--- config.mk ---
export PLATFORM = asap7
export DESIGN_NAME = stopwatch_key_sequencer
export DESIGN_NICKNAME = d
export VERILOG_FILES = /design/src/rtl/stopwatch_key_sequencer.sv
export SDC_FILE = /design/constraint.sdc
export NUM_CORES = 1
export LEC_CHECK = 0
export ABC_AREA = 1
export CAP_MARGIN = 0
export CORE_ASPECT_RATIO = 2
export CORE_MARGIN = 2
export CORE_UTILIZATION = 35
export CORNER = TC
export DETAILED_ROUTE_END_ITERATION = 8
export DONT_BUFFER_PORTS = 1
export HOLD_SLACK_MARGIN = 8.0
export PLACE_DENSITY_LB_ADDON = 0.1
export SLEW_MARGIN = 0
export SYNTH_ARGS = -nofsm -noshare
export SYNTH_HDL_FRONTEND = slang
export SYNTH_SLANG_ARGS = --single-unit
--- constraint.sdc ---
# times in ps, capacitances in fF
create_clock -name clk -period 310 [get_ports clk]
set_input_delay 62 -clock clk [delete_from_list [all_inputs] [get_ports clk]]
set_output_delay 62 -clock clk [all_outputs]
set_load 5 [all_outputs]
--- src/rtl/stopwatch_key_sequencer.sv ---
// Syncs, debounces and arbitrates three push-buttons into one-shot start/pause/stop commands.
// Latency: DEBOUNCE_CYCLES+3 edges from raw press to pulse; no backpressure, pulses are fire-and-forget.
module stopwatch_key_sequencer #(
    parameter int DEBOUNCE_CYCLES = 50000,
    parameter int CNT_WIDTH       = 16
) (
    input  logic clk,
    input  logic async_nreset,
    input  logic key_start_n,
    input  logic key_pause_n,
    input  logic key_stop_n,
    output logic start,
    output logic pause,
    output logic stop,
    output logic locked
);

    localparam logic [CNT_WIDTH-1:0] CNT_MAX = CNT_WIDTH'(DEBOUNCE_CYCLES - 1);

    typedef enum logic {
        IDLE,
        HOLD
    } state_t;

    // Bit order everywhere: [2]=stop, [1]=pause, [0]=start.
    logic [2:0]           key_raw;
    logic [2:0]           sync1;
    logic [2:0]           sync2;
    logic [2:0]           stb;
    logic [2:0]           stb_q;
    logic [2:0]           press;
    logic [CNT_WIDTH-1:0] cnt [3];
    state_t               state;

    assign key_raw = {key_stop_n, key_pause_n, key_start_n};
    assign press   = stb_q & ~stb;

    always_ff @(posedge clk or negedge async_nreset) begin
        if (!async_nreset) begin
            sync1 <= '1;
            sync2 <= '1;
            stb   <= '1;
            stb_q <= '1;
            for (int i = 0; i < 3; i++) begin
                cnt[i] <= '0;
            end
        end else begin
            sync1 <= key_raw;
            sync2 <= sync1;
            stb_q <= stb;
            for (int i = 0; i < 3; i++) begin
                if (sync2[i] == stb[i]) begin
                    cnt[i] <= '0;
                end else if (cnt[i] == CNT_MAX) begin
                    stb[i] <= sync2[i];
                    cnt[i] <= '0;
                end else begin
                    cnt[i] <= cnt[i] + CNT_WIDTH'(1);
                end
            end
        end
    end

    // Lower-priority simultaneous presses are dropped, not queued.
    always_ff @(posedge clk or negedge async_nreset) begin
        if (!async_nreset) begin
            state  <= IDLE;
            start  <= 1'b0;
            pause  <= 1'b0;
            stop   <= 1'b0;
            locked <= 1'b0;
        end else begin
            start <= 1'b0;
            pause <= 1'b0;
            stop  <= 1'b0;
            if (state == IDLE) begin
                if (|press) begin
                    state  <= HOLD;
                    locked <= 1'b1;
                    stop   <= press[2];
                    pause  <= press[1] & ~press[2];
                    start  <= press[0] & ~press[1] & ~press[2];
                end
            end else begin
                if (&stb) begin
                    state  <= IDLE;
                    locked <= 1'b0;
                end
            end
        end
    end

endmodule

--- asap7_excerpts/config.mk ---
# Some lines of asap7/config.mk
# The design's config.mk overrides what is set with ?=.
export DONT_USE_CELLS          = *x1p*_ASAP7* *xp*_ASAP7*
export DONT_USE_CELLS          += SDF* ICG*
export PLACE_DENSITY ?= 0.60
export MIN_ROUTING_LAYER       ?= M2
export MIN_CLK_ROUTING_LAYER   ?= M4
export MAX_ROUTING_LAYER       ?= M7
--- asap7_excerpts/tech.lef ---
# Some lines of asap7/lef/asap7_tech_1x_201209.lef
LAYER M2
  TYPE ROUTING ;
  DIRECTION HORIZONTAL ;
  WIDTH 0.018 ;
  PITCH 0.045 0.036 ;
END M2
LAYER M3
  TYPE ROUTING ;
  DIRECTION VERTICAL ;
  PITCH 0.036 ;
  WIDTH 0.018 ;
END M3
LAYER M4
  TYPE ROUTING ;
  DIRECTION HORIZONTAL ;
  PITCH 0.048 ;
  WIDTH 0.024 ;
END M4
LAYER M5
  TYPE ROUTING ;
  DIRECTION VERTICAL ;
  PITCH 0.048 ;
  WIDTH 0.024 ;
END M5
LAYER M6
  TYPE ROUTING ;
  DIRECTION HORIZONTAL ;
  PITCH 0.064 ;
  WIDTH 0.032 ;
END M6
LAYER M7
  TYPE ROUTING ;
  DIRECTION VERTICAL ;
  PITCH 0.064 ;
  WIDTH 0.032 ;
  TYPE ROUTING ;
  DIRECTION VERTICAL ;
END M7
# Some lines of asap7/lef/asap7sc7p5t_28_R_1x_220121a.lef
SITE asap7sc7p5t
  CLASS CORE ;
  SIZE 0.054 BY 0.270 ;
END asap7sc7p5t
--- asap7_excerpts/setRC.tcl ---
# Some lines of asap7/setRC.tcl
# kohm/um and fF/um, for estimates until the routed wires are extracted.
set_layer_rc -layer M2 -resistance 4.62311E-02 -capacitance 1.84542E-01
set_layer_rc -layer M3 -resistance 3.63251E-02 -capacitance 1.53955E-01
set_layer_rc -layer M4 -resistance 2.03083E-02 -capacitance 1.89434E-01
set_layer_rc -layer M5 -resistance 1.93005E-02 -capacitance 1.71593E-01
set_layer_rc -layer M6 -resistance 1.18619E-02 -capacitance 1.76146E-01
set_layer_rc -layer M7 -resistance 1.25311E-02 -capacitance 1.47030E-01
set_wire_rc -signal -resistance 3.23151E-02 -capacitance 1.73323E-01
set_wire_rc -clock -resistance 5.13971E-02 -capacitance 1.44549E-01
--- asap7_excerpts/cells.lib ---
/* An excerpt, not the whole library; the values are those that the flow read. It holds, for a
   selection of cell families, the type with the most total area after synthesis (run 1). It also
   covers part of the worst setup path after layout (run 1). Delay tables are given for some arcs of
   that path, cut to the rows and columns near its slews and loads. The other tables are samples,
   cut to their first index points. Units and nominal conditions, the same in each file, are given
   once. Everything else is left out. */
/* asap7/lib/NLDM/asap7sc7p5t_AO_RVT_TT_nldm_211120.lib.gz */
library (asap7sc7p5t_AO_RVT_TT_nldm_211120) {
  delay_model : table_lookup;
  capacitive_load_unit (1,ff);
  leakage_power_unit : "1pW";
  time_unit : "1ps";
  voltage_unit : "1V";
  nom_temperature : 25;
  nom_voltage : 0.7;
  operating_conditions (PVT_0P7V_25C) {
    process : 1;
    temperature : 25;
    voltage : 0.7;
  }
  lu_table_template (delay_template_7x7_x1) {
    variable_1 : input_net_transition;
    variable_2 : total_output_net_capacitance;
  }
  cell (AOI21x1_ASAP7_75t_R) {
    area : 0.11664;
    leakage_power () {
      value : 126.959;
    }
    pin (Y) {
      direction : output;
      function : "(!A1 * !B) + (!A2 * !B)";
      timing () {
        related_pin : "A2";
        timing_sense : negative_unate;
        timing_type : combinational;
        cell_rise (delay_template_7x7_x1) {
          index_1 ("10, 20");
          index_2 ("0.36, 0.72");
          values ( \
            "10.205, 11.6247", \
            "12.4691, 14.1163" \
          );
        }
      }
    }
    pin (A1) {
      direction : input;
      capacitance : 1.11252;
    }
    pin (A2) {
      direction : input;
      capacitance : 0.963289;
    }
    pin (B) {
      direction : input;
      capacitance : 1.13437;
    }
  }
}
/* asap7/lib/NLDM/asap7sc7p5t_INVBUF_RVT_TT_nldm_220122.lib.gz */
library (asap7sc7p5t_INVBUF_RVT_TT_nldm_211120) {
  lu_table_template (delay_template_7x7_x1) {
    variable_1 : input_net_transition;
    variable_2 : total_output_net_capacitance;
  }
  cell (INVx1_ASAP7_75t_R) {
    area : 0.04374;
    leakage_power () {
      value : 51.1588;
    }
    pin (Y) {
      direction : output;
      function : "!A";
      timing () {
        related_pin : "A";
        timing_sense : negative_unate;
        timing_type : combinational;
        cell_rise (delay_template_7x7_x1) {
          index_1 ("20, 40");
          index_2 ("0.72, 1.44");
          values ( \
            "11.5932, 15.2686", \
            "15.6899, 20.6986" \
          );
        }
      }
    }
    pin (A) {
      direction : input;
      capacitance : 0.619928;
    }
  }
}
/* asap7/lib/NLDM/asap7sc7p5t_OA_RVT_TT_nldm_211120.lib.gz */
library (asap7sc7p5t_OA_RVT_TT_nldm_211120) {
  lu_table_template (delay_template_7x7_x1) {
    variable_1 : input_net_transition;
    variable_2 : total_output_net_capacitance;
  }
  cell (OAI21x1_ASAP7_75t_R) {
    area : 0.11664;
    pin (Y) {
      direction : output;
      function : "(!A1 * !A2) + (!B)";
      timing () {
        related_pin : "A2";
        timing_sense : negative_unate;
        timing_type : combinational;
        cell_fall (delay_template_7x7_x1) {
          index_1 ("10, 20, 40");
          index_2 ("0.72, 1.44, 2.88");
          values ( \
            "9.15038, 11.2579, 15.4091", \
            "11.1191, 13.4981, 17.8524", \
            "14.0621, 16.9359, 21.9755" \
          );
        }
      }
    }
    pin (A1) {
      direction : input;
      capacitance : 1.1124;
    }
    pin (A2) {
      direction : input;
      capacitance : 0.952497;
    }
    pin (B) {
      direction : input;
      capacitance : 1.25069;
    }
  }
}
/* asap7/lib/NLDM/asap7sc7p5t_SEQ_RVT_TT_nldm_220123.lib */
library (asap7sc7p5t_SEQ_RVT_TT_nldm_220123) {
  lu_table_template (delay_template_7x7) {
    variable_1 : input_net_transition;
    variable_2 : total_output_net_capacitance;
  }
  power_lut_template (passive_power_template_7x1) {
    variable_1 : input_transition_time;
  }
  cell (DFFASRHQNx1_ASAP7_75t_R) {
    area : 0.37908;
    leakage_power () {
      value : 288.555;
    }
    pin (QN) {
      direction : output;
      function : "IQN";
      timing () {
        related_pin : "CLK";
        timing_sense : non_unate;
        timing_type : rising_edge;
        cell_rise (delay_template_7x7) {
          index_1 ("20, 40");
          index_2 ("1.44, 2.88, 5.76");
          values ( \
            "61.5683, 70.0939, 84.197", \
            "67.1315, 75.668, 89.7751" \
          );
        }
      }
    }
    pin (CLK) {
      direction : input;
      capacitance : 0.462899;
      internal_power () {
        when : "(!D * !RESETN * !SETN * !QN)";
        rise_power (passive_power_template_7x1) {
          index_1 ("5, 10, 20");
          values ( \
            "0.267014, 0.264108, 0.259228" \
          );
        }
      }
    }
    pin (D) {
      direction : input;
      capacitance : 0.561679;
    }
    pin (RESETN) {
      direction : input;
      capacitance : 0.73979;
    }
    pin (SETN) {
      direction : input;
      capacitance : 1.07945;
    }
    ff (IQN,IQNN) {
      clear : "!SETN";
      clocked_on : "CLK";
      next_state : "!D";
      preset : "!RESETN";
    }
  }
}
/* asap7/lib/NLDM/asap7sc7p5t_SIMPLE_RVT_TT_nldm_211120.lib.gz */
library (asap7sc7p5t_SIMPLE_RVT_TT_nldm_211120) {
  lu_table_template (delay_template_7x7_x1) {
    variable_1 : input_net_transition;
    variable_2 : total_output_net_capacitance;
  }
  power_lut_template (power_template_7x7_x1) {
    variable_1 : input_transition_time;
    variable_2 : total_output_net_capacitance;
  }
  cell (NAND2x1_ASAP7_75t_R) {
    area : 0.08748;
    leakage_power () {
      value : 91.2355;
    }
    pin (Y) {
      direction : output;
      function : "(!A) + (!B)";
      timing () {
        related_pin : "B";
        timing_sense : negative_unate;
        timing_type : combinational;
        cell_rise (delay_template_7x7_x1) {
          index_1 ("20, 40");
          index_2 ("1.44, 2.88, 5.76, 11.52");
          values ( \
            "16.7799, 22.6515, 34.1504, 57.0868", \
            "22.5123, 29.8862, 41.8162, 64.6018" \
          );
        }
      }
    }
    pin (A) {
      direction : input;
      capacitance : 0.990183;
    }
    pin (B) {
      direction : input;
      capacitance : 0.990331;
    }
  }
  cell (NOR2x1_ASAP7_75t_R) {
    area : 0.08748;
    leakage_power () {
      value : 82.0628;
    }
    pin (Y) {
      direction : output;
      function : "(!A * !B)";
      timing () {
        related_pin : "A";
        timing_sense : negative_unate;
        timing_type : combinational;
        cell_fall (delay_template_7x7_x1) {
          index_1 ("40, 80");
          index_2 ("0.72, 1.44, 2.88");
          values ( \
            "18.1092, 21.9899, 28.065", \
            "24.4864, 29.4085, 37.7984" \
          );
        }
      }
      internal_power () {
        related_pin : "B";
        rise_power (power_template_7x7_x1) {
          index_1 ("5, 10, 20");
          index_2 ("0.72, 1.44, 2.88");
          values ( \
            "0.228081, 0.232551, 0.235763", \
            "0.22085, 0.227728, 0.229636", \
            "0.215885, 0.21955, 0.223622" \
          );
        }
      }
    }
    pin (A) {
      direction : input;
      capacitance : 1.00136;
    }
    pin (B) {
      direction : input;
      capacitance : 1.01718;
    }
  }
}
== Word-level counts from Yosys, hierarchy flattened ==
Index checks and enable logic that the tools add are counted.
Operators by class
  $add $sub $neg: 3
  $mul: 0
  div/mod/pow operators: 0
  $lt $le $gt $ge: 0
  equal/unequal tests: 7
  shift operators: 0
  multiplexer cells: 18
  bitwise logic cells: 10
  reductions and logical operators: 7
Operators with widths (number)
  $mux W16: 6
  $add A16 B1 Y16 const B: 3
  $eq A16 B16 Y1 const B: 3
  $mux W1: 12
  $reduce_and A2 Y1: 4
  $not A1 Y1: 5
  $and A1 B1 Y1: 3
  $and A3 B3 Y3: 1
  $eq A1 B1 Y1: 3
  $not A3 Y3: 1
  $reduce_and A3 Y1: 1
  $reduce_or A3 Y1: 1
  $ne A2 B1 Y1 const B: 1
  $reduce_bool A2 Y1: 1
Word-level totals
  register bits after elaboration: 65
  bits in latches: 0
  memory bits (writable): 0
  bits in read-only memories: 0
  bits of input ports: 5
  output and inout bits: 4
  logic and storage cells: 59
  memories: 0

== Depth between registers and ports, before layout ==
Gate-level depths: netlist (run 1).
  depth after elaboration: 7
  mapped depth: 7
  mapped depth without buffers: 7

== Least setup slack after synthesis (run 1) ==
No wires, ideal clock.
  path type: reg-to-reg
  start: register cnt[23] (netlist name)
  end: register cnt[30] (netlist name)
  setup time: 28.3 ps
  arrival: 192.7 ps
  required time: 281.7 ps
  path slack: 88.9 ps
  stages on the path, launching flop included: 7
  path buffers: 0
  period minus slack after synthesis: 221.1 ps
  cells stage by stage: DFFASRHQNx1 > NOR2x1 > NAND2x1 > NOR2x1 > INVx1 > OAI21x1 > AOI21x1
Between the ends
  cells in the longest elaborated chain, start to end: 3
  elaborated cells between the ends (all ways): 4
  those cells by class: add/sub (1); eq/ne (1); mux (2)
RTL lines
  start, declared: line 32  | logic [CNT_WIDTH-1:0] cnt [3];
  start signal, assigned by index: line 58  | cnt[i] <= cnt[i] + CNT_WIDTH'(1);
  $add A16 B1 Y16 or $eq A16 B16 Y1 (tied branches): line 58, 54
  $mux W16 (*): line 54  | end else if (cnt[i] == CNT_MAX) begin
  $mux W16 (*): line 52  | if (sync2[i] == stb[i]) begin
Every way passes the cells marked *; elsewhere a longest branch is shown, timed or not.
A chain may end at the register's enable or synchronous reset.

== Final worst setup path (run 1) ==
Ends and elaborated chain as after synthesis.

== Use of the excerpt's cells after synthesis (run 1) ==
Cells by type
  DFFASRHQNx1: number 65, area 24.640 um^2
  NOR2x1: number 85, area 7.436 um^2
  NAND2x1: number 69, area 6.036 um^2
  INVx1: number 63, area 2.756 um^2
  AOI21x1: number 21, area 2.449 um^2
  OAI21x1: number 18, area 2.100 um^2
  types not in the excerpt (20): number 95, area 11.037 um^2
  total: number 416, area 56.454 um^2

== Worst setup path after layout (run 1), arc by arc ==
With extracted wires. A load is pins plus wire; the timer also models wire resistance, so a delay can differ from the table's value at that load.
Launch
  path type: reg-to-reg
  launch clock arrival: 62.5 ps
Arc by arc
  DFFASRHQNx1: pins CLK->QN, edges rise->rise, input wire delay 0.0 ps, input slew 22.2 ps, load 5.67 fF, arc delay 83.9 ps, arrival at the output 146.4 ps
  NOR2x1: pins B->Y, edges rise->fall, input wire delay 0.8 ps, input slew 64.2 ps, load 3.08 fF, arc delay 32.3 ps, arrival at the output 179.5 ps
  NAND2x1: pins B->Y, edges fall->rise, input wire delay 0.2 ps, input slew 36.0 ps, load 4.05 fF, arc delay 33.0 ps, arrival at the output 212.6 ps
  NOR2x1: pins A->Y, edges rise->fall, input wire delay 0.7 ps, input slew 44.4 ps, load 2.70 fF, arc delay 28.3 ps, arrival at the output 241.6 ps
  INVx1: pins A->Y, edges fall->rise, input wire delay 0.2 ps, input slew 30.4 ps, load 1.10 fF, arc delay 16.0 ps, arrival at the output 257.8 ps
  OAI21x1: pins A2->Y, edges rise->fall, input wire delay 0.1 ps, input slew 18.0 ps, load 1.04 fF, arc delay 11.7 ps, arrival at the output 269.7 ps
  AOI21x1: pins A2->Y, edges fall->rise, input wire delay 0.1 ps, input slew 15.6 ps, load 0.62 fF, arc delay 12.6 ps, arrival at the output 282.3 ps
End of the path
  arrival: 282.4 ps
  required time: 352.6 ps
  path slack: 70.2 ps

==> flow_metrics.py, run 1 <==
metrics = {
    "status": {
        "status": "completed",
    },
    "synthesis": {
        "synth_largest_area_cell": "DFFASRHQNx1",
        "synth-adder-area-share_pct": 0,
        "synth_compound_area_share_pct": 11.1,
        "postSynth.asyncResetShare_pct": 100,
        "ys_warn_count": 1,
        "synth_most_common_cell": "NOR2x1",
        "synth-seq-cells": 65,
        "syn-cell-area_um2": 56.5,
        "ys_top_cells_by_area": "DFFASRHQNx1 (44%), NOR2x1 (13%), NAND2x1 (11%)",
        "synth_top_area_share_pct": 43.6,
        "synth_comb_area_leader": "simple AND/OR/NAND/NOR gates",
        "ys_types": 26,
        "ys.flop_type": "DFFASRHQNx1",
        "netlist_instances": 416,
        "synth.avg_cell_area_um2": 0.136,
        "synth-simple-area-share_pct": 35.6,
        "yosysSeqAreaShare_pct": 43.6,
        "synthTopCellsByCount": "NOR2x1 (85), NAND2x1 (69), DFFASRHQNx1 (65)",
        "synth_xor_area_share_pct": 3.41,
    },
    "power_and_ir_drop": {
        "ir_worst_vdd_mv": 1.53,
        "leakage_nw": 39.0,
        "power_density_nw_per_um2": 5390,
    },
    "die": {
        "dieArea_um2": 285,
        "num_rows": 65,
        "die_x_um": 13.0,
        "dieHeight_um": 22.0,
        "initial_utilization_pct": 36.1,
        "core_um2": 156,
        "io_pins": 9,
    },
    "clocking": {
        "insertion_delay_ps": 63,
        "cts.sinks": 65,
        "cts_setup_buffers": 0,
        "cts_buffer_depth": 2,
        "clk_pin_slew_ps": 22,
        "tritoncts": "done",
        "cts_root_buffer": "BUFx4",
        "htreeDepth": 3,
        "numCtsBuffers": 9,
        "cts_hold_buf": 7,
    },
    "place": {
        "pre_cts_ws_ps": 67.3,
        "dpl.hpwl_um": 779,
        "place.port_buffers": 0,
        "gp_congestion": 0.524,
        "post_dp_cell_area_um2": 62.6,
    },
    "detailed_routing": {
        "wl_per_cell_um": 1.57,
        "ant_nets": 0,
        "route.detailed.drc": 0,
        "first_iter_violations": 39,
        "totalWireLength_um": 989,
        "avgViaCountPerCell": 5.32,
        "firstDrtPassIters": 3,
        "vias": 3350,
    },
    "setup_path": {
        "worst_path_most_repeated_cell": "NOR2x1",
        "path_cells": "NOR2x1 > NAND2x1 > NOR2x1 > INVx1 > OAI21x1 > AOI21x1",
        "crit_required_ps": 353,
        "crit_path_top_delay_cell": "DFFASRHQNx1",
        "crit_path_max_incr_delay_ps": 84,
        "r2r-start": "cnt[23]$_DFF_PN0_",
        "worst-path-max-fanout": 5,
        "critPathArrivalTime_ps": 282,
        "crit_start": "cnt[23]$_DFF_PN0_",
        "crit_path_end_kind": "flip-flop",
        "start_kind": "flip-flop",
        "crit_type": "flip-flop to flip-flop",
    },
    "sta": {
        "hold_ws_ps": 15.0,
        "max_freq_mhz": 4170,
        "worst_pin_slew_ps": 106,
        "skew_ps": 3.98,
        "setup_ws_ps": 70.2,
        "rsz0062_at_grt": "false",
        "finalCritPeriodShare_pct": 77.4,
        "hold_violations": 0,
        "fin_setup_tns_ps": 0,
        "min_period_ps": 240,
        "final_max_slew_viol_count": 0,
        "slew-limit-headroom_pct": 66.9,
        "final-setup-viol-count": 0,
    },
    "cells_and_area": {
        "diodes": 0,
        "drive_gt1_share_pct": 13.6,
        "area_growth_pct": 14.9,
        "layout.nets": 501,
        "multiInputGateArea_um2": 28.3,
        "fillers": 827,
        "final_cell_area_um2": 64.9,
        "regArea_um2": 24.6,
    },
    "global_routing": {
        "grt_pass1_wl_um": 1650,
        "grt_max_degree": 66,
        "grt_usage_pct": 4.54,
        "grt_pass1_vias": 3349,
        "overflow": 0,
    },
    "min_path": {
        "hold_path_class": "primary input to flip-flop",
        "hp-start": "key_pause_n",
    },
    "flow_run": {
        "drv_cap": 0,
    },
}
[final timing paths]
kind	cells past startpoint	endpoint	slack (ps)
max in group asynchronous	2	sync1[0]$_DFF_PN1_	224
setup reg to reg	6	cnt[30]$_DFF_PN0_	70
hold reg to reg	1	sync2[0]$_DFF_PN1_	43
setup / recovery	6	cnt[30]$_DFF_PN0_	70
min in group asynchronous	2	cnt[23]$_DFF_PN0_	25
hold / removal	2	sync1[1]$_DFF_PN1_	15
[cell families (layout without fill, tap and decap cells)]
kind of cell,Yosys count,in the layout
buf+inv,71,91
simple gates,210,210
other cells,1,65
xor+xnor,12,12
flops,65,65
compound gates,57,57
[metrics by stage]
| stage | util [%] | std cells | power (mW) |
|---|---|---|---|
| floorplan | - | 480 | 0.174 |
| global placement | 40.0 | 607 | 0.176 |
| detailed placement | 40.0 | 607 | 0.176 |
| CTS | 41.4 | 629 | 0.356 |
| global route | 41.5 | 630 | 0.367 |
| finish | 41.5 | 630 | 0.350 |
[cell type report]
class                      instances  share of cell area [%]
clock buffer                      13                    2.22
clock inverter                     2                   0.225
inverter                          68                    4.74
multi-input combinational        279                    43.6
sequential                        65                    38.0
tap                              130                    5.84
tie                               65                    4.38
timing repair buffer               8                    1.06
[metal layers]
metal,GRT usage (%),vias to the layer above,wire [um]
M7,0,-,0
M2,8.13,1924,338
M5,1.67,0,20
M1,-,1364,-
M3,10.9,49,604
M4,0.915,13,26
M6,0,0,0
[report_power, final]
group          switching [mW]  leakage (nW)  internal, mW
Sequential            0.00450          9.50         0.147
Combinational          0.0195          27.6       0.00761
Clock                  0.0860          1.91        0.0850
[critical path: cells and delay by family, from the launching register on]
kind                   cells  cell delay, ps
AOI/OAI and AO/OA          2              24
buffers and inverters      1              16
DFF                        1              84
and+or+nand+nor            3              94
[flip-flops by register name, indices dropped and copies added (netlist names)]
register and flops:
sync1 3, locked 1, sync2 3, cnt 48, pause 1, stb_q 3
state 1, stop 1, stb 3, start 1
[placed cells by master (no fill, tap or decap)]
master	Yosys	layout
AND2x2	7	7
AND2x4	2	2
AND3x1	15	15
AND4x1	2	2
AO21x1	15	15
AO22x1	1	1
AOI21x1	21	21
AOI22x1	1	1
BUFx10	0	1
BUFx2	0	9
BUFx4	0	9
BUFx8	0	2
DFFASRHQNx1	65	65
INVx1	63	63
INVx2	4	4
INVx3	0	2
INVx4	1	1
NAND2x1	69	69
NAND2x2	4	4
NAND3x1	10	10
NOR2x1	85	85
NOR2x2	9	9
NOR3x1	1	1
OA21x2	1	1
OAI21x1	18	18
OR2x2	5	5
OR4x1	1	1
TIEHIx1	1	65
XNOR2x2	6	6
XOR2x2	6	6
Note: power is estimated with default switching activity, not from simulation.
==> inputs of run 2 (changes only) <==
- ABC_AREA: 1 -> 0
- clock period: 310 -> 240 ps (I/O delays scaled with it)
==> flow_metrics.py, run 2 <==
metrics = {
    "sta": {
        "min_period_ps": 249,
        "setup_ws_ps": -8.65,
        "final_max_slew_viol_count": 0,
        "worst_pin_slew_ps": 116,
        "hold_violations": 0,
        "fin_setup_tns_ps": -65.7,
        "slew-limit-headroom_pct": 63.6,
        "rsz0062_at_grt": "true",
        "max_freq_mhz": 4020,
        "final-setup-viol-count": 19,
        "skew_ps": 4.45,
        "finalCritPeriodShare_pct": 104,
    },
    "detailed_routing": {
        "wl_per_cell_um": 1.58,
        "firstDrtPassIters": 3,
        "ant_nets": 0,
        "route.detailed.drc": 0,
        "totalWireLength_um": 867,
        "vias": 3089,
        "first_iter_violations": 79,
        "avgViaCountPerCell": 5.64,
    },
    "status": {
        "violations": "negative setup slack",
        "status": "finished with violations",
    },
    "place": {
        "post_dp_cell_area_um2": 55.0,
        "place.port_buffers": 0,
        "dp.cells": 504,
        "gp_congestion": 0.539,
        "dpl.hpwl_um": 634,
    },
    "setup_path": {
        "crit_path_max_incr_delay_ps": 69,
        "start_kind": "flip-flop",
        "critPathArrivalTime_ps": 295,
        "cp_top_family": "simple AND/OR/NAND/NOR gates",
        "crit_required_ps": 286,
        "crit_path_top_delay_cell": "DFFASRHQNx1",
        "path_cells": "OR4x1 > BUFx3 > OR4x1 > OAI21x1 > AND3x1",
        "worst-path-max-fanout": 5,
        "crit_path_end_kind": "flip-flop",
        "worstPathBufferInverterCount": 1,
        "worst_path_most_repeated_cell": "OR4x1",
        "crit_type": "flip-flop to flip-flop",
    },
    "synthesis": {
        "yosysSeqAreaShare_pct": 55.2,
        "synth-seq-cells": 65,
        "syn-cell-area_um2": 44.6,
        "synth.avg_cell_area_um2": 0.160,
        "ys.flop_type": "DFFASRHQNx1",
        "ys_types": 26,
        "postSynth.asyncResetShare_pct": 100,
        "synth_largest_area_cell": "DFFASRHQNx1",
        "synth_most_common_cell": "DFFASRHQNx1",
        "synthTopCellsByCount": "DFFASRHQNx1 (65), AND3x1 (31), NAND2x1 (30)",
        "netlist_instances": 278,
        "ys_top_cells_by_area": "DFFASRHQNx1 (55%), AND3x1 (6.1%), NAND2x1 (5.9%)",
        "ys_warn_count": 1,
        "synth_top_area_share_pct": 55.2,
    },
    "cells_and_area": {
        "final_cell_area_um2": 59.3,
        "layout.nets": 432,
        "diodes": 0,
        "regMostFlops": "cnt",
        "stdcell_count": 548,
        "area_growth_pct": 32.9,
        "drive_gt1_share_pct": 33.1,
        "largest_reg_flops": 48,
        "layout_common_cells": "DFFASRHQNx1 (65), TIEHIx1 (65), BUFx3 (62)",
    },
    "clocking": {
        "numCtsBuffers": 9,
        "insertion_delay_ps": 63,
        "cts_buffer_depth": 2,
        "htreeDepth": 3,
        "cts_root_buffer": "BUFx4",
        "cts.sinks": 65,
        "clk_pin_slew_ps": 24,
        "tritoncts": "done",
    },
    "power_and_ir_drop": {
        "p_seq_share_pct": 42.4,
        "power_frac_clock_pct": 47.8,
        "fin_total_pwr_mw": 0.458,
        "p_sw_mw": 0.155,
        "power.internal_mw": 0.303,
        "ir_worst_vdd_mv": 2.66,
        "combinationalPowerShare_pct": 9.8,
        "swShare_pct": 33.8,
        "leakage_nw": 45.9,
        "power_density_nw_per_um2": 7720,
    },
    "flow_run": {
        "drv_cap": 0,
    },
    "die": {
        "io_pins": 9,
        "die_x_um": 12.0,
        "dieHeight_um": 20.0,
        "initial_utilization_pct": 36.1,
        "dieArea_um2": 239,
        "num_rows": 58,
        "core_um2": 123,
    },
    "global_routing": {
        "grt_usage_pct": 4.58,
        "grt_use_m3_pct": 11.6,
        "grt_max_degree": 65,
        "grt-busiest-layer": "M3",
        "grt_pass1_wl_um": 1450,
        "grt_pass1_vias": 3081,
        "grt_use_m4_pct": 1.06,
        "overflow": 0,
        "m2_usage_pct": 7.45,
    },
    "min_path": {
        "hold_path_class": "primary input to flip-flop",
    },
}
==> run 2: per-stage QoR <==
stage | setup WS, ps | util, % | hold WS (ps)
finish | -8.65 | 48.0 | 16.3
global route | -13.9 | 48.0 | 13.3
CTS | -8.74 | 47.7 | 14.1
detailed placement | -10.1 | 44.6 | 28.6
global placement | -7.91 | 44.6 | 28.7
floorplan | -21.5 | - | 21.3
==> run 2: final timing paths <==
path	startpoint	endpoint	slack [ps]	depth (start not counted)
max	cnt[1]$_DFF_PN0_	cnt[10]$_DFF_PN0_	-9	5
min	key_pause_n	sync1[1]$_DFF_PN1_	16	3
max reg2reg	cnt[1]$_DFF_PN0_	cnt[10]$_DFF_PN0_	-9	5
min reg2reg	sync1[0]$_DFF_PN1_	sync2[0]$_DFF_PN1_	46	1
max in group asynchronous	async_nreset	sync1[0]$_DFF_PN1_	142	3
min in group asynchronous	async_nreset	stop$_DFF_PN0_	22	3
==> run 2: power by group through the flow <==
stage	logic (mW)	registers, mW	clock network (mW)
after detailed placement	0.0331	0.200	0
after global routing	0.0481	0.194	0.235
after floorplan	0.0216	0.202	0
after CTS	0.0451	0.194	0.224
final	0.0450	0.194	0.219
after global placement	0.0331	0.200	0
==> run 2: worst reg2reg max path: cells and delay by family, from the launching register on <==
family,cells,stage delay (ps)
flops,1,69
compound gates,1,16
simple gates,3,121
buf+inv,1,27
==> run 2: kinds of logic (layout without fill, tap and decap cells) <==
group	after synthesis	count (layout)	synth area share (%)
DFF	65	65	55.2
AOI/OAI and AO/OA	42	42	10.7
other	1	65	0.0981
and+or+nand+nor	131	131	27.2
buffers and inverters	30	120	3.56
xor gates and xnor gates	9	9	3.24
==> run 2: layout make-up <==
class	count	area, um^2
Clock buffer	10	1.09
Clock inverter	6	0.510
Fill cell	679	64.2
Inverter	23	1.01
Multi-Input combinational cell	182	18.4
Sequential cell	65	24.6
Tap cell	116	3.38
Tie cell	65	2.84
Timing Repair Buffer	81	7.35
==> run 2: repair_timing <==
| item | 4_1_cts | 5_1_grt |
|---|---|---|
| hold buffers | 13 | 0 |
| setup endpoints to repair | 22 | 32 |
| hold endpoints to repair | 68 | 0 |
| setup buffers | 11 | 4 |
| pin swaps | 21 | 12 |
==> run 2: routing by layer <==
layer	vias to the layer above	wire, um
M1	1210	-
M2	1789	268
M3	74	545
M4	16	32
M5	0	21
M6	0	0
M7	-	0
==> inputs of run 3 (changes only) <==
- PLACE_DENSITY_LB_ADDON: 0.1 -> default
- SLEW_MARGIN: 0 -> 20
==> flow_metrics.py, run 3 (synthesis results as in run 2) <==
metrics = {
    "setup_path": {
        "crit_start": "cnt[19]$_DFF_PN0_",
        "crit_path_top_delay_cell": "DFFASRHQNx1",
        "start_kind": "flip-flop",
        "r2r-start": "cnt[19]$_DFF_PN0_",
        "r2r_slack_ps": -11,
        "critPathArrivalTime_ps": 298,
        "crit_path_end_kind": "flip-flop",
        "reg2reg_to": "cnt[27]$_DFF_PN0_",
        "reg2reg_depth": 4,
        "path_cells": "OR5x1 > OR3x1 > XOR2x2 > AND2x2",
        "crit_type": "flip-flop to flip-flop",
        "cp-endpoint": "cnt[27]$_DFF_PN0_",
        "worst-path-max-fanout": 6,
        "crit_path_max_incr_delay_ps": 70,
        "crit_required_ps": 287,
    },
    "global_routing": {
        "grt_use_m4_pct": 1.37,
        "m2_usage_pct": 7.28,
        "grt_pass1_vias": 2986,
        "grt_usage_pct": 4.26,
        "grt_use_m3_pct": 10.3,
        "overflow": 0,
        "grt-busiest-layer": "M3",
        "grt_pass1_wl_um": 1360,
        "grt_max_degree": 66,
    },
    "place": {
        "pre_cts_ws_ps": -9.39,
        "gp_congestion": 0.555,
        "dp.cells": 505,
        "place.port_buffers": 0,
        "dpl.hpwl_um": 600,
        "post_dp_cell_area_um2": 55.1,
    },
    "sta": {
        "hold_violations": 0,
        "slew-limit-headroom_pct": 65.7,
        "min_period_ps": 251,
        "skew_ps": 4.96,
        "max_freq_mhz": 3990,
        "rsz0062_at_grt": "true",
        "finalCritPeriodShare_pct": 104,
        "setup_ws_ps": -10.7,
        "fin_setup_tns_ps": -76.6,
        "final-setup-viol-count": 12,
        "worst_pin_slew_ps": 110,
        "final_max_slew_viol_count": 0,
        "hold_ws_ps": 16.2,
    },
    "cells_and_area": {
        "stdcell_count": 548,
        "area_growth_pct": 33.2,
        "diodes": 0,
        "drive_gt1_share_pct": 33.3,
        "regMostFlops": "cnt",
        "largest_reg_flops": 48,
        "post-route-util_pct": 48.1,
        "layout_common_cells": "DFFASRHQNx1 (65), TIEHIx1 (65), BUFx3 (64)",
        "layout.nets": 432,
        "final_cell_area_um2": 59.4,
    },
    "clocking": {
        "clk_pin_slew_ps": 25,
        "cts_buffer_depth": 2,
        "insertion_delay_ps": 64,
        "cts_root_buffer": "BUFx4",
        "numCtsBuffers": 9,
        "htreeDepth": 3,
        "tritoncts": "done",
        "cts.sinks": 65,
    },
    "detailed_routing": {
        "route.detailed.drc": 0,
        "wl_per_cell_um": 1.49,
        "first_iter_violations": 65,
        "avgViaCountPerCell": 5.66,
        "totalWireLength_um": 818,
        "ant_nets": 0,
        "vias": 3102,
        "firstDrtPassIters": 3,
    },
    "power_and_ir_drop": {
        "swShare_pct": 32.3,
        "fin_total_pwr_mw": 0.474,
        "power_density_nw_per_um2": 7970,
        "p_seq_share_pct": 40.9,
        "power_frac_clock_pct": 49.9,
        "combinationalPowerShare_pct": 9.2,
        "ir_worst_vdd_mv": 2.86,
        "leakage_nw": 46.8,
        "p_sw_mw": 0.153,
        "power.internal_mw": 0.321,
    },
    "status": {
        "status": "finished with violations",
        "violations": "negative setup slack",
    },
    "die": {
        "dieHeight_um": 20.0,
        "dieArea_um2": 239,
        "die_x_um": 12.0,
        "core_um2": 123,
        "io_pins": 9,
        "num_rows": 58,
        "initial_utilization_pct": 36.1,
    },
    "flow_run": {
        "drv_cap": 0,
    },
    "min_path": {
        "hold_path_class": "primary input to flip-flop",
    },
}
## run 3: per-layer routing
| layer | up-vias | wire length (um) |
|---|---|---|
| M3 | 88 | 503 |
| M1 | 1210 | - |
| M7 | - | 0 |
| M6 | 0 | 0 |
| M4 | 16 | 35 |
| M2 | 1788 | 260 |
| M5 | 0 | 19 |
## run 3: worst min-delay path by stage
stage                    endpoint         start  slack [ps]  cells past startpoint
6_report       sync1[2]$_DFF_PN1_    key_stop_n          16                      3
5_1_grt        sync1[1]$_DFF_PN1_   key_pause_n          11                      3
2_1_floorplan  stb[0]$_DFFE_PN1P_  async_nreset          21                      0
3_3_place_gp    cnt[43]$_DFF_PN0_  async_nreset          29                      0
4_1_cts         cnt[43]$_DFF_PN0_  async_nreset           9                      2
3_5_place_dp    cnt[43]$_DFF_PN0_  async_nreset          29                      0
## run 3: critical path: cells and delay by family (launching register included)
family	cells	cell delay [ps]
and+or+nand+nor	3	126
xor gates and xnor gates	1	36
DFF	1	70
## run 3: power by group through the flow
stage          clock network [mW]  registers, mW  logic (mW)
2_1_floorplan                   0          0.202      0.0216
3_3_place_gp                    0          0.200      0.0316
3_5_place_dp                    0          0.200      0.0317
4_1_cts                     0.240          0.194      0.0424
5_1_grt                     0.251          0.194      0.0464
6_report                    0.236          0.194      0.0436
## run 3: repair_timing
item,4_1_cts,5_1_grt
setup endpoints to repair,17,24
setup buffers,8,7
endpoints found under the hold margin,68,4
pin swaps,13,12
hold buffers,11,1
## run 3: area by class of cell
cell class	instances	area, um^2
repair buffers	81	7.30
clock inverters	5	0.437
fillers	661	64.0
flip-flops and latches	65	24.6
clock buffers	11	1.33
multi-input cells	182	18.5
well taps	116	3.38
inverters	23	1.01
tie cells	65	2.84
